File: src/rtl/speed_sched_pkg.sv
// -----------------------------------------------------------------------------
// speed_sched_pkg
//   Shared types and defaults for the speed scheduler.
//   - state_t       : scheduler FSM states (IDLE, RUN, PAUSED)
//   - NUM_SPEEDS_DEF: default number of speed pulse inputs
// -----------------------------------------------------------------------------
package speed_sched_pkg;

    typedef enum logic [1:0] {
        IDLE   = 2'd0,
        RUN    = 2'd1,
        PAUSED = 2'd2
    } state_t;

    localparam int NUM_SPEEDS_DEF = 6;

endpackage

File: src/rtl/rr_arbiter.sv
// -----------------------------------------------------------------------------
// rr_arbiter
//   Combinational round-robin arbiter. Grants the first asserted request at or
//   after the pointer, searching cyclically through the request vector.
//   Ports:
//     req_i  in   NUM_REQ  request vector
//     ptr_i  in   PTR_W    index where the search starts
//     gnt_o  out  NUM_REQ  one-hot grant (all zero when nothing requests)
//     any_o  out  1        high when some request was granted
// -----------------------------------------------------------------------------
module rr_arbiter
    import speed_sched_pkg::*;
#(
    parameter  int NUM_REQ = 4,
    localparam int PTR_W   = (NUM_REQ > 1) ? $clog2(NUM_REQ) : 1
) (
    input  logic [NUM_REQ-1:0] req_i,
    input  logic [PTR_W-1:0]   ptr_i,
    output logic [NUM_REQ-1:0] gnt_o,
    output logic               any_o
);

    logic [PTR_W-1:0] idx;
    int               pos;

    always_comb begin
        gnt_o = '0;
        any_o = 1'b0;
        idx   = '0;
        pos   = 0;
        for (int k = 0; k < NUM_REQ; k++) begin
            pos = int'(ptr_i) + k;
            if (pos >= NUM_REQ) begin
                pos = pos - NUM_REQ;
            end
            idx = PTR_W'(pos);
            if (!any_o && req_i[idx]) begin
                gnt_o[idx] = 1'b1;
                any_o      = 1'b1;
            end
        end
    end

endmodule

File: src/rtl/speed_scheduler.sv
// -----------------------------------------------------------------------------
// speed_scheduler
//   Turns the timer cluster's speed pulses into a single game tick. The run
//   starts at the slowest level and steps up one level every TICKS_PER_LEVEL
//   ticks (saturating at the fastest). Each tick is handed to one of NUM_REQ
//   requesters with a round-robin grant.
//
//   Optional feature, macro SPEED_SCHED_OVERRIDE_EN: adds a level override
//   (lvl_override_en / lvl_override). While enabled the level follows the
//   clamped override value, auto-stepping is frozen and tick_cnt holds.
//
//   Ports:
//     clk              in   1           system clock
//     rst              in   1           synchronous reset, active low
//     speed_pulse      in   NUM_SPEEDS  1-cycle pulses, index 0 = slowest
//     start            in   1           pulse: begin a run (IDLE only)
//     pause            in   1           level: hold the scheduler
//     stop             in   1           pulse: abort the run
//     req              in   NUM_REQ     tick requests (level)
//     tick             out  1           registered 1-cycle game tick
//     grant            out  NUM_REQ     one-hot grant, only with tick
//     level            out  LEVEL_W     current speed level
//     running          out  1           high in RUN
//     lvl_override_en  in   1           (macro only) override enable
//     lvl_override     in   LEVEL_W     (macro only) override level
// -----------------------------------------------------------------------------
module speed_scheduler
    import speed_sched_pkg::*;
#(
    parameter  int NUM_SPEEDS      = NUM_SPEEDS_DEF,
    parameter  int TICKS_PER_LEVEL = 16,
    parameter  int NUM_REQ         = 4,
    localparam int LEVEL_W         = (NUM_SPEEDS > 1) ? $clog2(NUM_SPEEDS) : 1,
    localparam int CNT_W           = $clog2(TICKS_PER_LEVEL + 1),
    localparam int PTR_W           = (NUM_REQ > 1) ? $clog2(NUM_REQ) : 1
) (
    input  logic                  clk,
    input  logic                  rst,
    input  logic [NUM_SPEEDS-1:0] speed_pulse,
    input  logic                  start,
    input  logic                  pause,
    input  logic                  stop,
    input  logic [NUM_REQ-1:0]    req,
`ifdef SPEED_SCHED_OVERRIDE_EN
    input  logic                  lvl_override_en,
    input  logic [LEVEL_W-1:0]    lvl_override,
`endif
    output logic                  tick,
    output logic [NUM_REQ-1:0]    grant,
    output logic [LEVEL_W-1:0]    level,
    output logic                  running
);

    localparam logic [1:0]         ST_IDLE   = IDLE;
    localparam logic [1:0]         ST_RUN    = RUN;
    localparam logic [1:0]         ST_PAUSED = PAUSED;
    localparam logic [LEVEL_W-1:0] LEVEL_MAX = LEVEL_W'(NUM_SPEEDS - 1);
    localparam logic [CNT_W-1:0]   CNT_LAST  = CNT_W'(TICKS_PER_LEVEL - 1);
    localparam logic [PTR_W-1:0]   PTR_LAST  = PTR_W'(NUM_REQ - 1);

    logic [1:0]         state_q, state_d;
    logic [LEVEL_W-1:0] level_q, level_d;
    logic [CNT_W-1:0]   cnt_q,   cnt_d;
    logic [PTR_W-1:0]   ptr_q,   ptr_d;
    logic               tick_q,  tick_d;
    logic [NUM_REQ-1:0] grant_q, grant_d;

    logic [NUM_REQ-1:0] arb_gnt;
    logic               arb_any;
    logic [PTR_W-1:0]   gnt_idx;
    logic               tick_ev;
    logic               step_en;

    rr_arbiter #(
        .NUM_REQ (NUM_REQ)
    ) u_arb (
        .req_i (req),
        .ptr_i (ptr_q),
        .gnt_o (arb_gnt),
        .any_o (arb_any)
    );

    // One-hot grant back to an index for the pointer update.
    always_comb begin
        gnt_idx = '0;
        for (int i = 0; i < NUM_REQ; i++) begin
            if (arb_gnt[i]) begin
                gnt_idx = PTR_W'(i);
            end
        end
    end

    // A pulse coinciding with pause or stop is dropped rather than deferred.
    assign tick_ev = (state_q == ST_RUN) && !stop && !pause && speed_pulse[level_q];

`ifdef SPEED_SCHED_OVERRIDE_EN
    assign step_en = tick_ev && !lvl_override_en;
`else
    assign step_en = tick_ev;
`endif

    always_comb begin
        state_d = state_q;
        level_d = level_q;
        cnt_d   = cnt_q;
        ptr_d   = ptr_q;
        tick_d  = tick_ev;
        grant_d = tick_ev ? arb_gnt : '0;

        if (tick_ev && arb_any) begin
            ptr_d = (gnt_idx == PTR_LAST) ? '0 : gnt_idx + 1'b1;
        end

        // The pulse that wraps tick_cnt still belongs to the old level; the new
        // level selects its pulse from the following cycle.
        if (step_en) begin
            if (cnt_q == CNT_LAST) begin
                cnt_d = '0;
                if (level_q != LEVEL_MAX) begin
                    level_d = level_q + 1'b1;
                end
            end else begin
                cnt_d = cnt_q + 1'b1;
            end
        end

        case (state_q)
            ST_IDLE: begin
                if (!stop && !pause && start) begin
                    state_d = ST_RUN;
                    level_d = '0;
                    cnt_d   = '0;
                end
            end
            ST_RUN: begin
                if (stop) begin
                    state_d = ST_IDLE;
                    level_d = '0;
                    cnt_d   = '0;
                    ptr_d   = '0;
                end else if (pause) begin
                    state_d = ST_PAUSED;
                end
            end
            ST_PAUSED: begin
                if (stop) begin
                    state_d = ST_IDLE;
                    level_d = '0;
                    cnt_d   = '0;
                    ptr_d   = '0;
                end else if (!pause) begin
                    state_d = ST_RUN;
                end
            end
            default: begin
                state_d = ST_IDLE;
            end
        endcase

`ifdef SPEED_SCHED_OVERRIDE_EN
        if (lvl_override_en) begin
            level_d = (lvl_override > LEVEL_MAX) ? LEVEL_MAX : lvl_override;
        end
`endif
    end

    always_ff @(posedge clk) begin
        if (!rst) begin
            state_q <= ST_IDLE;
            level_q <= '0;
            cnt_q   <= '0;
            ptr_q   <= '0;
            tick_q  <= 1'b0;
            grant_q <= '0;
        end else begin
            state_q <= state_d;
            level_q <= level_d;
            cnt_q   <= cnt_d;
            ptr_q   <= ptr_d;
            tick_q  <= tick_d;
            grant_q <= grant_d;
        end
    end

    assign tick    = tick_q;
    assign grant   = grant_q;
    assign level   = level_q;
    assign running = (state_q == ST_RUN);

endmodule
File: config.mk
export PLATFORM = asap7
export DESIGN_NAME = speed_scheduler
export DESIGN_NICKNAME = d
export VERILOG_FILES = /design/src/rtl/speed_sched_pkg.sv /design/src/rtl/rr_arbiter.sv /design/src/rtl/speed_scheduler.sv
export SDC_FILE = /design/constraint.sdc
export NUM_CORES = 1
export LEC_CHECK = 0
export BUFFER_PORTS_ARGS = -buffer_cell BUFx2_ASAP7_75t_R
export CAP_MARGIN = 15
export CORE_ASPECT_RATIO = 1.2
export CORE_UTILIZATION = 45
export CORNER = TC
export CTS_CLUSTER_DIAMETER = 15
export DETAILED_ROUTE_END_ITERATION = 10
export PLACE_DENSITY_LB_ADDON = 0.12
export SYNTH_ARGS = -nofsm -noshare
export SYNTH_HDL_FRONTEND = slang
export SYNTH_SLANG_ARGS = --single-unit
File: constraint.sdc
# times in ps, capacitances in fF
create_clock -name clk -period 270 [get_ports clk]
set_input_delay 13.5 -clock clk [delete_from_list [all_inputs] [get_ports clk]]
set_output_delay 13.5 -clock clk [all_outputs]
set_load 0.5 [all_outputs]
After elaboration in Yosys (flattened, before gate mapping)
Index checks and enable logic that the tools add are counted.
{"block": "op_classes", "addsub": 10, "magnitude_cmp": 13, "eq_ne": 8, "muxes": 54, "bitwise_logic": 3, "n_reduce_logical": 22}
{"cell": "$mux 2", "n": 15}
{"cell": "$mux 5", "n": 4}
{"cell": "$mux 4", "n": 4}
{"cell": "$mux 3", "n": 5}
{"cell": "$mux 1", "n": 14}
{"cell": "$logic_and 1x1->1", "n": 13}
{"cell": "$lt 2x3->1 const B", "n": 4}
{"cell": "$or 4x4->4", "n": 3}
{"cell": "$pmux 5 s2", "n": 1}
{"cell": "$ge 3x3->1 const B", "n": 3}
{"cell": "$ne 3x3->1 const B", "n": 3}
{"cell": "$bmux 1 s2", "n": 4}
{"cell": "$demux 1 s2", "n": 4}
{"cell": "$ge 2x1->1 const B", "n": 4}
{"cell": "$sub 2x1->2 const B", "n": 4}
{"cell": "$add 2x2->3 const B", "n": 2}
{"cell": "$pmux 2 s3", "n": 1}
{"cell": "$pmux 3 s2", "n": 1}
{"cell": "$add 5x1->5 const B", "n": 1}
{"cell": "$eq 5x4->1 const B", "n": 1}
{"cell": "$logic_not 1->1", "n": 5}
{"cell": "$eq 2x2->1 const B", "n": 2}
{"cell": "$lt 3x4->1 const B", "n": 1}
{"cell": "$add 2x1->3 const B", "n": 1}
{"cell": "10 further kinds", "n": 10}
{"block": "totals", "reg_bits": 17, "in_bits": 15, "out_inout_bits": 9, "word_cells": 116}

Logic depth before layout (Yosys ltp)
Gate-level depths: netlist of the first run.
{"block": "logic_depth", "word_depth": 22, "mapped_depth": 7, "depth_no_buf": 5}

Cells and area by module
A second synthesis of the first run with hierarchy kept.
{"block": "hier_totals", "cells_unflattened": 130, "area_unflattened_um2": 15.936}
{"module": "speed_scheduler", "instances": 1, "cells_per_inst": 110, "area_per_inst_um2": 13.778, "seq_area_each_um2": 4.957}
{"module": "rr_arbiter", "instances": 1, "cells_per_inst": 20, "area_per_inst_um2": 2.158, "seq_area_each_um2": 0.000}

Worst setup path after synthesis of the first run
Ideal clock, no wire load.
{"block": "synth_path", "path_type": "reg-to-reg", "from": "register state_q[0]", "to": "register level_q[1], in the netlist level[1]", "setup_time_ps": 17.4, "arrival_time_ps": 238.7, "required_time_ps": 252.6, "path_slack_ps": 13.9, "stages_incl_launch_ff": 6, "path_buffers": 0, "synth_period_minus_slack_ps": 256.1, "cell_sequence": "DFFHQNx1 > INVx1 > AND5x2 > AND4x1 > AND4x2 > OA21x2"}
{"block": "synth_between", "elab_chain_cells": 7, "elab_cells_between_ends": 11, "cone_classes": "eq/ne (2); mux (4); reduce/logical (5)"}
{"item": "start: declaration", "line_no": "speed_scheduler.sv:61", "source": "logic [1:0] state_q, state_d;"}
{"item": "start signal: assignment", "line_no": "speed_scheduler.sv:176", "source": "state_q <= state_d;"}
{"item": "$eq 2x1->1", "line_no": "speed_scheduler.sv:94, speed_scheduler.sv:127"}
{"item": "$logic_and 1x1->1 (3 in series)", "line_no": "speed_scheduler.sv:94", "source": "assign tick_ev = (state_q == ST_RUN) && !stop && !pause && speed_pulse[level_q];"}
{"item": "$mux 3", "line_no": "speed_scheduler.sv:116", "source": "if (step_en) begin"}
{"item": "$mux 3, on equally long branches", "line_no": "speed_scheduler.sv:129, speed_scheduler.sv:136, speed_scheduler.sv:146"}
{"item": "$pmux 3 s2 (*)", "line_no": "speed_scheduler.sv:127", "source": "case (state_q)"}
{"item": "end signal: assignment", "line_no": "speed_scheduler.sv:177", "source": "level_q <= level_d;"}
{"item": "end: declaration", "line_no": "speed_scheduler.sv:62", "source": "logic [LEVEL_W-1:0] level_q, level_d;"}
Every way passes the cells marked *; elsewhere a longest branch is shown, timed or not.
A chain may end at the register's enable or synchronous reset.

Worst setup path in the final report of the first run
{"block": "layout_path", "from": "register level_q[0], in the netlist level[0]", "to": "register cnt_q[2]"}
{"block": "layout_between", "elab_chain_cells": 6, "elab_cells_between_ends": 7, "cone_classes": "mux (6); reduce/logical (1)"}
{"item": "$bmux 1 s3 (*)", "line_no": "speed_scheduler.sv:94"}
{"item": "$mux 1 (implied by the code) (*)", "line_no": "speed_scheduler.sv:94"}
{"item": "$logic_and 1x1->1 (*)", "line_no": "speed_scheduler.sv:94"}
{"item": "$mux 5 (*)", "line_no": "speed_scheduler.sv:116"}
{"item": "$mux 5, on equally long branches", "line_no": "speed_scheduler.sv:129, speed_scheduler.sv:136, speed_scheduler.sv:146"}
{"item": "$pmux 5 s2 (*)", "line_no": "speed_scheduler.sv:127"}
{"item": "end signal: assignment", "line_no": "speed_scheduler.sv:178", "source": "cnt_q <= cnt_d;"}
{"item": "end: declaration", "line_no": "speed_scheduler.sv:63", "source": "logic [CNT_W-1:0] cnt_q, cnt_d;"}
Every way passes the cells marked *; elsewhere a longest branch is shown, timed or not. The select of a mux whose other input is x is not followed.

==> results of run 1 <==
[state kept, by name, summed over array words and instances (netlist names)]
name	count
cnt_q	5
grant	4
level	3
ptr_q	2
state_q	2
tick	1
[synth_stat cells, types with 2 or more instances]
cell / number / share of area
AND2x2_ASAP7_75t_R: 15 / 0.084
AND4x2_ASAP7_75t_R: 2 / 0.015
AND3x1_ASAP7_75t_R: 4 / 0.022
DFFHQNx1_ASAP7_75t_R: 17 / 0.32
OR2x2_ASAP7_75t_R: 2 / 0.011
AND3x2_ASAP7_75t_R: 3 / 0.019
AND4x1_ASAP7_75t_R: 5 / 0.032
OA21x2_ASAP7_75t_R: 7 / 0.045
NAND2x1_ASAP7_75t_R: 7 / 0.039
NOR2x1_ASAP7_75t_R: 3 / 0.017
OR3x1_ASAP7_75t_R: 4 / 0.022
AO21x1_ASAP7_75t_R: 9 / 0.050
OR4x1_ASAP7_75t_R: 2 / 0.013
INVx1_ASAP7_75t_R: 18 / 0.050
OAI21x1_ASAP7_75t_R: 2 / 0.015
BUFx6f_ASAP7_75t_R: 3 / 0.028
AOI21x1_ASAP7_75t_R: 7 / 0.052
INVx2_ASAP7_75t_R: 2 / 0.0074
[kinds of logic after synthesis]
logic type | synth area share
XOR/XNOR | 0.0102
AO/OA/AOI/OAI | 0.253
flip-flops | 0.316
AND/OR/NAND/NOR | 0.321
buffers and inverters | 0.100
[final timing paths]
kind | to | slack, ps
max reg2reg | cnt_q[2] | 9
min reg2reg | cnt_q[1] | 68
max | cnt_q[2] | 9
min | grant[0] | 7
[worst max-delay path, delay by kind of cell (launching register included)]
family / cells / cell delay (ps)
AND/OR/NAND/NOR: 3 / 90
flip-flops: 1 / 72
AO/OA/AOI/OAI: 2 / 86
[metrics by stage]
step | power, uW | area (um2)
2_1_floorplan | 91.6 | 15.7
3_3_place_gp | 97.1 | 18.6
3_5_place_dp | 97.3 | 18.6
4_1_cts | 148 | 19.6
5_1_grt | 152 | 19.8
6_report | 148 | 19.8
[final cells by class]
| class | instances | area [um2] |
|---|---|---|
| flip-flops and latches | 17 | 4.96 |
| inverters | 21 | 0.977 |
| clock buffers | 4 | 0.423 |
| multi-input cells | 86 | 9.35 |
| well taps | 46 | 1.34 |
| repair buffers | 37 | 2.78 |
| fillers | 200 | 13.4 |
[power by group through the flow]
stage	clock network, uW	registers [uW]	logic [uW]
final	51.6	74.7	21.8
after CTS	52.0	74.7	20.9
after floorplan	0	77.9	13.7
after global placement	0	78.0	19.1
after detailed placement	0	78.0	19.3
after global routing	54.8	74.6	22.6
[timing repair]
item / CTS / global route
endpoints found under the setup margin: 0 / 3
endpoints found under the hold margin: 5 / 1
setup buffers: 0 / 0
hold buffers: 7 / 1
[layer usage]
| layer | routed length (um) | part of all wire | up-vias |
|---|---|---|---|
| M4 | 20 | 0.067 | 18 |
| M6 | 0 | 0 | 0 |
| M1 | - | - | 517 |
| M3 | 155 | 0.52 | 57 |
| M5 | 15 | 0.050 | 0 |
| M7 | 0 | 0 | - |
| M2 | 108 | 0.36 | 677 |
==> summary.md, run 1 <==
The max capacitance violation total is 0, and the number of antenna-violating nets in the routed design is 0. Pre-CTS setup slack: 4.61 ps. Sequential element share of the synthesized area: 0.316.

The global-route layer with the greatest usage is M3. After floorplanning, the core was sized to cover 33.2 um2. The share of power burned in the clock network was 0.349. In the post-route analysis, the smallest setup slack over all paths is 8.57 ps. Data arrival time at the worst-slack endpoint: 296 ps. The floorplan step set the die width to 7.39 um.

For the share of the core filled with cells, the log shows 0.597. At the end of the flow, the number of nets in the layout was 181. Primary flip-flop cell chosen by synthesis mapping: DFFHQNx1_ASAP7_75t_R. The share of synthesized flip-flops with an asynchronous set or reset works out to 0. TritonCTS built the clock tree. For the worst setup path, the data required time is 304 ps. The flow ran to the end, and the final reports show no timing, DRC or antenna violations. The per-cell via count in the routed design works out to 6.01.

Once placement completed, the tool counted placed cells totaling 198. In this run the worst hold path is classified as input pin to flip-flop. The maximum number of pins on one net before global-route repair was 14; the number of buffers created by CTS was 3.

The floorplan step defined a die boundary enclosing 62.6 um2. Leaving out fill and tap cells, the most frequent cell in the layout is BUFx2_ASAP7_75t_R. After clock tree synthesis, the clock-pin slew on the worst setup and hold paths is 31 ps. The global router's overall resource usage came out at 0.0569.

The tools report the number of buffers on the longest clock path as 2. Global-route congestion overflow total: 0. The fraction of power spent switching nets was 0.243; the slew of the pin with the lowest slew margin was 61.9 ps.

Post-CTS repair changed the size of 0 cells. Fraction of power consumed by combinational cells: 0.147. The antenna diode count came out at 0. The cell-internal power was 112 uW; the post-detailed-route DRC marker count was 0. Setup repair after global routing left no endpoint under its margin.

The run gives 0.118 as the M3 demand-to-capacity share in global routing. The critical path starts at level[0]. The number of setup violations in the final report is 0. The worst slew margin relative to its limit is 0.807, and the M2 usage in global routing is 0.116. Across all layers, the routed design uses 1,269 vias. The launch point of the worst hold path is req[0].

The synthesized area per cell is 0.123 um2, and the final wirelength is 299 um. The area growth from synthesis to layout is 26.3%. The total count of max-transition violations in the final report is 0, and the synthesized net count is 143.

The largest fanout on the critical path was 7; the number of search-and-repair iterations in the first detailed-routing pass was 2. The wire length of the first global-routing pass was 463 um. For the final routed database, the setup TNS stands at 0 ps.

Cell depth of the worst flop-to-flop path: 5. Across the VDD grid, the largest voltage drop is 5.90 mV. The count of synthesis-stage warnings from yosys was 1; the fraction of final layout cells with drive strength greater than 1 was 0.503. The sort of element at the start of the critical path is a flip-flop.

The tightest hold path in the finished design has a slack of 7.49 ps. The run gives 0.473 as the initial standard-cell utilization of the core. Pin placement for this block handled 24 I/O pins. In the layout the commonest cells are BUFx2_ASAP7_75t_R (34), INVx1_ASAP7_75t_R (18), DFFHQNx1_ASAP7_75t_R (17). The achievable clock frequency is 3.83 GHz.

The post-detailed-route wirelength per cell was 1.42 um; the net switching power of the design was 35.9 uW. The final weighted congestion in routability-driven placement was 0.497. For the M4 routing resource usage after global routing, the log shows 0.0210. The beginning of the worst register-to-register path is level[0]. Input and output buffers added on the ports amount to 23. The clock period could shrink to 261 ps.

Kind of end point of the critical path: a flip-flop. The number of flip-flops and latches in the synthesized netlist is 17. Detailed placement finished with a half-perimeter wire length of 226 um. After the flow finishes, the layout carries non-filler instances totaling 211. For the worst-skew pair, the clock arrives at the later sink with an insertion delay of 45 ps. The via count of the first global-routing pass is 1,195. Walking the worst path, the cells encountered are AND2x2 -> AO21x1 -> AO222x2 -> NAND2x1 -> AND3x2. Across the routed clock network, the largest skew measured is 3.34 ps. Dividing total power by cell area gives a power density of 7470 nW/um2. Measured along the y axis, the die boundary spans 8.47 um.

In this run the static leakage power is 0.0185 uW. Critical path's largest stage delay: 72 ps. For the sequential share of power, the log shows 0.504. The part of the cycle the worst path needs is 0.968. The worst hold path was traced through 3 stages. The number of endpoints with negative hold slack in the final report is 0, and the instance count of the mapped netlist is 128. In this run, the number of DRC markers left after iteration 0 of detailed routing was 15. Counting distinct cell types in the post-synthesis netlist gives 34. The tools report the H-tree depth as 1. Among all stages on the critical path, the largest delay is contributed by DFFHQNx1_ASAP7_75t_R. The number of cell rows is 23. The critical path class was flip-flop to flip-flop. CTS saw 17 sinks.

Area of the mapped netlist: 15.7 um2. The tree is rooted in a BUFx2_ASAP7_75t_R.
Power figures use the tool's default switching activity.
==> inputs of run 2 (changes only) <==
SYNTH_HIERARCHICAL = 1   (was default)
SYNTH_MINIMUM_KEEP_SIZE = 0   (was default)
clock period = 320 ps   (was 270 ps; I/O delays follow)
==> summary.md, run 2 <==
The final-layout setup total negative slack is 0 ps (unchanged), and the worst slew margin relative to its limit is 0.748 (-0.0589). The register clock-pin slew on the reported worst setup and hold paths works out to 30 ps (about the same). In the post-synthesis netlist, the biggest area contributors are DFFHQNx1_ASAP7_75t_R (31%), AND2x2_ASAP7_75t_R (7.7%), AOI21x1_ASAP7_75t_R (5.9%). Largest fanout on the critical path: 13 (+6). The die span in y works out to 8.52 um (+0.57%). The per-cell via count in the routed design is 5.91 (-1.8%). Number of buffers created by CTS: 3 (unchanged). The combined flip-flop and latch cell area came out at 4.96 um2 (unchanged). Total power divided by cell area: 5980 nW/um2 (-20%). The post-detailed-route wirelength per cell was 1.38 um (-3.0%).

The number of setup violations in the final report came out at 0 (unchanged). The tree is rooted in a BUFx2_ASAP7_75t_R. The data arrival time at the worst-slack endpoint was 318 ps (+23 ps); the die boundary width was 7.43 um (+0.54%). The number of cell rows was 23 (unchanged).

The capture point of the worst reg-to-reg path was ptr_q[1]. The fraction of the mapped netlist area in adder cells is 0 (unchanged), and the number of buffers on the longest clock path is 2 (unchanged). STA classifies the critical path endpoint as a flip-flop. The tools report the number of cells after detailed placement as 193 (-2.5%). The required arrival time at the worst endpoint was 352 ps (+48 ps). The logs give 0 (unchanged) for the antenna diode count and 0 (unchanged) for the setup fix buffers added after clock tree synthesis. Via count of the first global-routing pass: 1,138 (-4.8%). The portion of synthesized cell area occupied by the leading cell type works out to 0.311 (-0.00462). The total count of max-transition violations in the final report came out at 0 (unchanged).

The tools report the sort of element at the start of the critical path as a flip-flop. The global-route congestion overflow total was 0 (unchanged). Distinct cell type count after synthesis: 32 (-5.9%). The tools report the number of top-level pins as 24 (unchanged). The multi-input gate area in the final layout was 9.26 um2 (-0.94%). The relative area change from synthesis to final layout is 17.6%. The critical path goes through AND2x2 -> AO21x1 -> AO222x2 -> OA211x2 -> AOI211x1.

The part of the cycle the worst path needs was 0.894 (-0.0743); the number of flip-flops under the largest register name was 5 (unchanged). Critical path's largest stage delay: 82 ps (+10 ps). The fraction of final layout cells with drive strength greater than 1 is 0.448 (-0.0550). The run gives 0.0166 uW (-10%) as the standby leakage power. The wire length of the first global-routing pass is 469 um (+1.3%), and the cell count along the critical path is 5 (unchanged). The instance count of the mapped netlist is 130 (+1.6%).

Following the worst setup path forward leads to its endpoint at ptr_q[1]. Setup repair after global routing left no endpoint under its margin. For the achievable clock frequency, the log shows 3.50 GHz (-8.6%). The full die area is 63.3 um2 (+1.1%), and the max capacitance violation total is 0 (unchanged). DFFHQNx1_ASAP7_75t_R is the most common cell in the netlist. The library cell used most frequently in the layout, excluding fill and tap cells, is BUFx2_ASAP7_75t_R. Share of synthesized flip-flops with an asynchronous set or reset: 0 (unchanged).

The core box area is 33.5 um2 (+1.0%). The total of hold buffers inserted after clock tree synthesis is 3 (-4), and the sequential element share of the synthesized area is 0.311 (-0.00462). cnt_q holds more flip-flops than any other register.

Broken down by cell family, the worst path's largest delay share belongs to compound AO/OA/AOI/OAI gates. The maximum number of pins on one net before global-route repair was 14 (unchanged). The synthesized-area fraction occupied by ao, oa, aoi and oai cells works out to 0.317 (+0.0649).

The number of instances resized during post-cts repair is 0 (unchanged). The number of flip-flops and latches in the synthesized netlist was 17 (unchanged). The sum of buffers and inverters on the critical path came out at 0 (unchanged). The final wirelength was 275 um (-8.0%).

The primary flip-flop cell chosen by synthesis mapping is DFFHQNx1_ASAP7_75t_R. The synthesized area per cell was 0.123 um2 (about the same). The synthesized net count is 145 (+1.4%), and the via count of the routed design is 1,181 (-6.9%). The count of input and output buffers is 23 (unchanged).

The run gives 14 (-1) as the violation count after the first detailed-routing iteration. The number of endpoints with negative hold slack in the final report came out at 0 (unchanged). The run gives 170 (-6.1%) as the net count reported at finish. The commonest cells after synthesis are DFFHQNx1_ASAP7_75t_R (17), INVx1_ASAP7_75t_R (16), AND2x2_ASAP7_75t_R (14).

The clock latency on the worst-skew pair was 44 ps (about the same). The post-detailed-route DRC marker count is 0 (unchanged). Among all stages on the critical path, the largest delay is contributed by DFFHQNx1_ASAP7_75t_R.

The run gives 4.10 ps (+0.760 ps) as the final worst clock skew. The final cell count without fillers is 200 (-5.2%), and the slew of the pin with the lowest slew margin is 80.8 ps (+18.9 ps). For the area of the mapped netlist, the log shows 15.9 um2 (+1.5%). By area, the combinational part of the netlist is dominated by compound AO/OA/AOI/OAI gates. The placed wire-length estimate after detailed placement is 226 um (+0.18%), and the post-synthesis simple-gate area fraction is 0.253 (-0.0678).

The CTS sink count is 17 (unchanged). The path class of the tightest hold or removal check is input pin to flip-flop. The top cell types in the final layout, fill and taps aside, are BUFx2_ASAP7_75t_R (30), DFFHQNx1_ASAP7_75t_R (17), INVx1_ASAP7_75t_R (16). TritonCTS built the clock tree. The post-layout minimum cycle time was 286 ps (+24.6 ps).

The run gives 181 (-9.5%) as the count of fill cells added during filler insertion. Largest area contributor in the netlist: DFFHQNx1_ASAP7_75t_R. The worst setup path is of the flip-flop to flip-flop kind.

The run gives 33 (+32) as the count of synthesis-stage warnings from yosys. The startpoint identified for the worst register-to-register timing path is level[1]. The number of search-and-repair iterations in the first detailed-routing pass came out at 4 (+2). The worst setup slack for register-to-register paths was 34 ps (+25 ps); the share of the core filled with cells was 0.559 (-0.0386).

In this run the worst setup path begins at level[1]. The highest ir drop seen on vdd was 3.44 mV (-42%). The run gives 0.0565 (-0.000347) as the global router's overall resource usage. The flow ran to the end, and the final reports show no timing, DRC or antenna violations.

The cell depth of the worst flop-to-flop path is 5 (unchanged), and the number of antenna-violating nets in the routed design is 0 (unchanged). The initial standard-cell utilization of the core was 0.475 (+0.00222). The H-tree depth was 1 (unchanged); the xor/xnor cell area share of the yosys netlist was 0.0101 (-0.000150). The final weighted congestion in routability-driven placement was 0.466 (-6.1%).
-- run 2: logic make-up (layout without fill, tap and decap cells) --
logic type / count (synthesis) / after routing
xor+xnor: 1 / 1
compound gates: 43 / 43
buf+inv: 26 / 50
simple gates: 43 / 43
flops: 17 / 17
-- run 2: worst register-to-register path: stages, from the launching register on --
cell	delay [ps]
DFFHQNx1_ASAP7_75t_R	82
AND2x2_ASAP7_75t_R	39
AO21x1_ASAP7_75t_R	23
AO222x2_ASAP7_75t_R	62
OA211x2_ASAP7_75t_R	55
AOI211x1_ASAP7_75t_R	15
-- run 2: layer usage --
metal	part of all wire	vias to the layer above	routed length, um	track usage
M2	0.42	625	115	0.121
M4	0.055	10	15	0.0146
M7	0	-	0	0
M3	0.47	48	130	0.118
M1	-	498	-	-
M5	0.047	0	13	0.0198
M6	0	0	0	0
-- run 2: where the power goes --
part / internal [uW] / switching, uW
Sequential: 62.7 / 0.287
Combinational: 8.42 / 8.86
Clock: 12.8 / 18.9
Total: 83.9 / 28.0
-- run 2: how the worst min path moves through the flow --
stage                     slack (ps)         end  cells after the start   from
after floorplan                   18  state_q[0]                      1    rst
after global placement            41  state_q[1]                      2  pause
after detailed placement          41  state_q[1]                      2  pause
after CTS                          6  state_q[0]                      3    rst
after global routing               5  state_q[0]                      3    rst
final                              6  state_q[0]                      3    rst
-- run 2: stage by stage --
step	setup slack [ps]	hold WS, ps	cell area [um2]	power [uW]
floorplan	71.5	18.1	15.9	77.2
global placement	37.4	40.6	18.2	82.5
detailed placement	32.3	40.5	18.2	82.6
CTS	34.6	6.45	18.7	112
global route	25.5	4.69	18.7	115
finish	33.9	6.05	18.7	112
-- run 2: area by class of cell --
cell class / count / share of cell area
Timing Repair Buffer: 26 / 0.101
Sequential cell: 17 / 0.265
Inverter: 20 / 0.0529
Clock buffer: 4 / 0.0156
Multi-Input combinational cell: 87 / 0.494
Tap cell: 46 / 0.0716
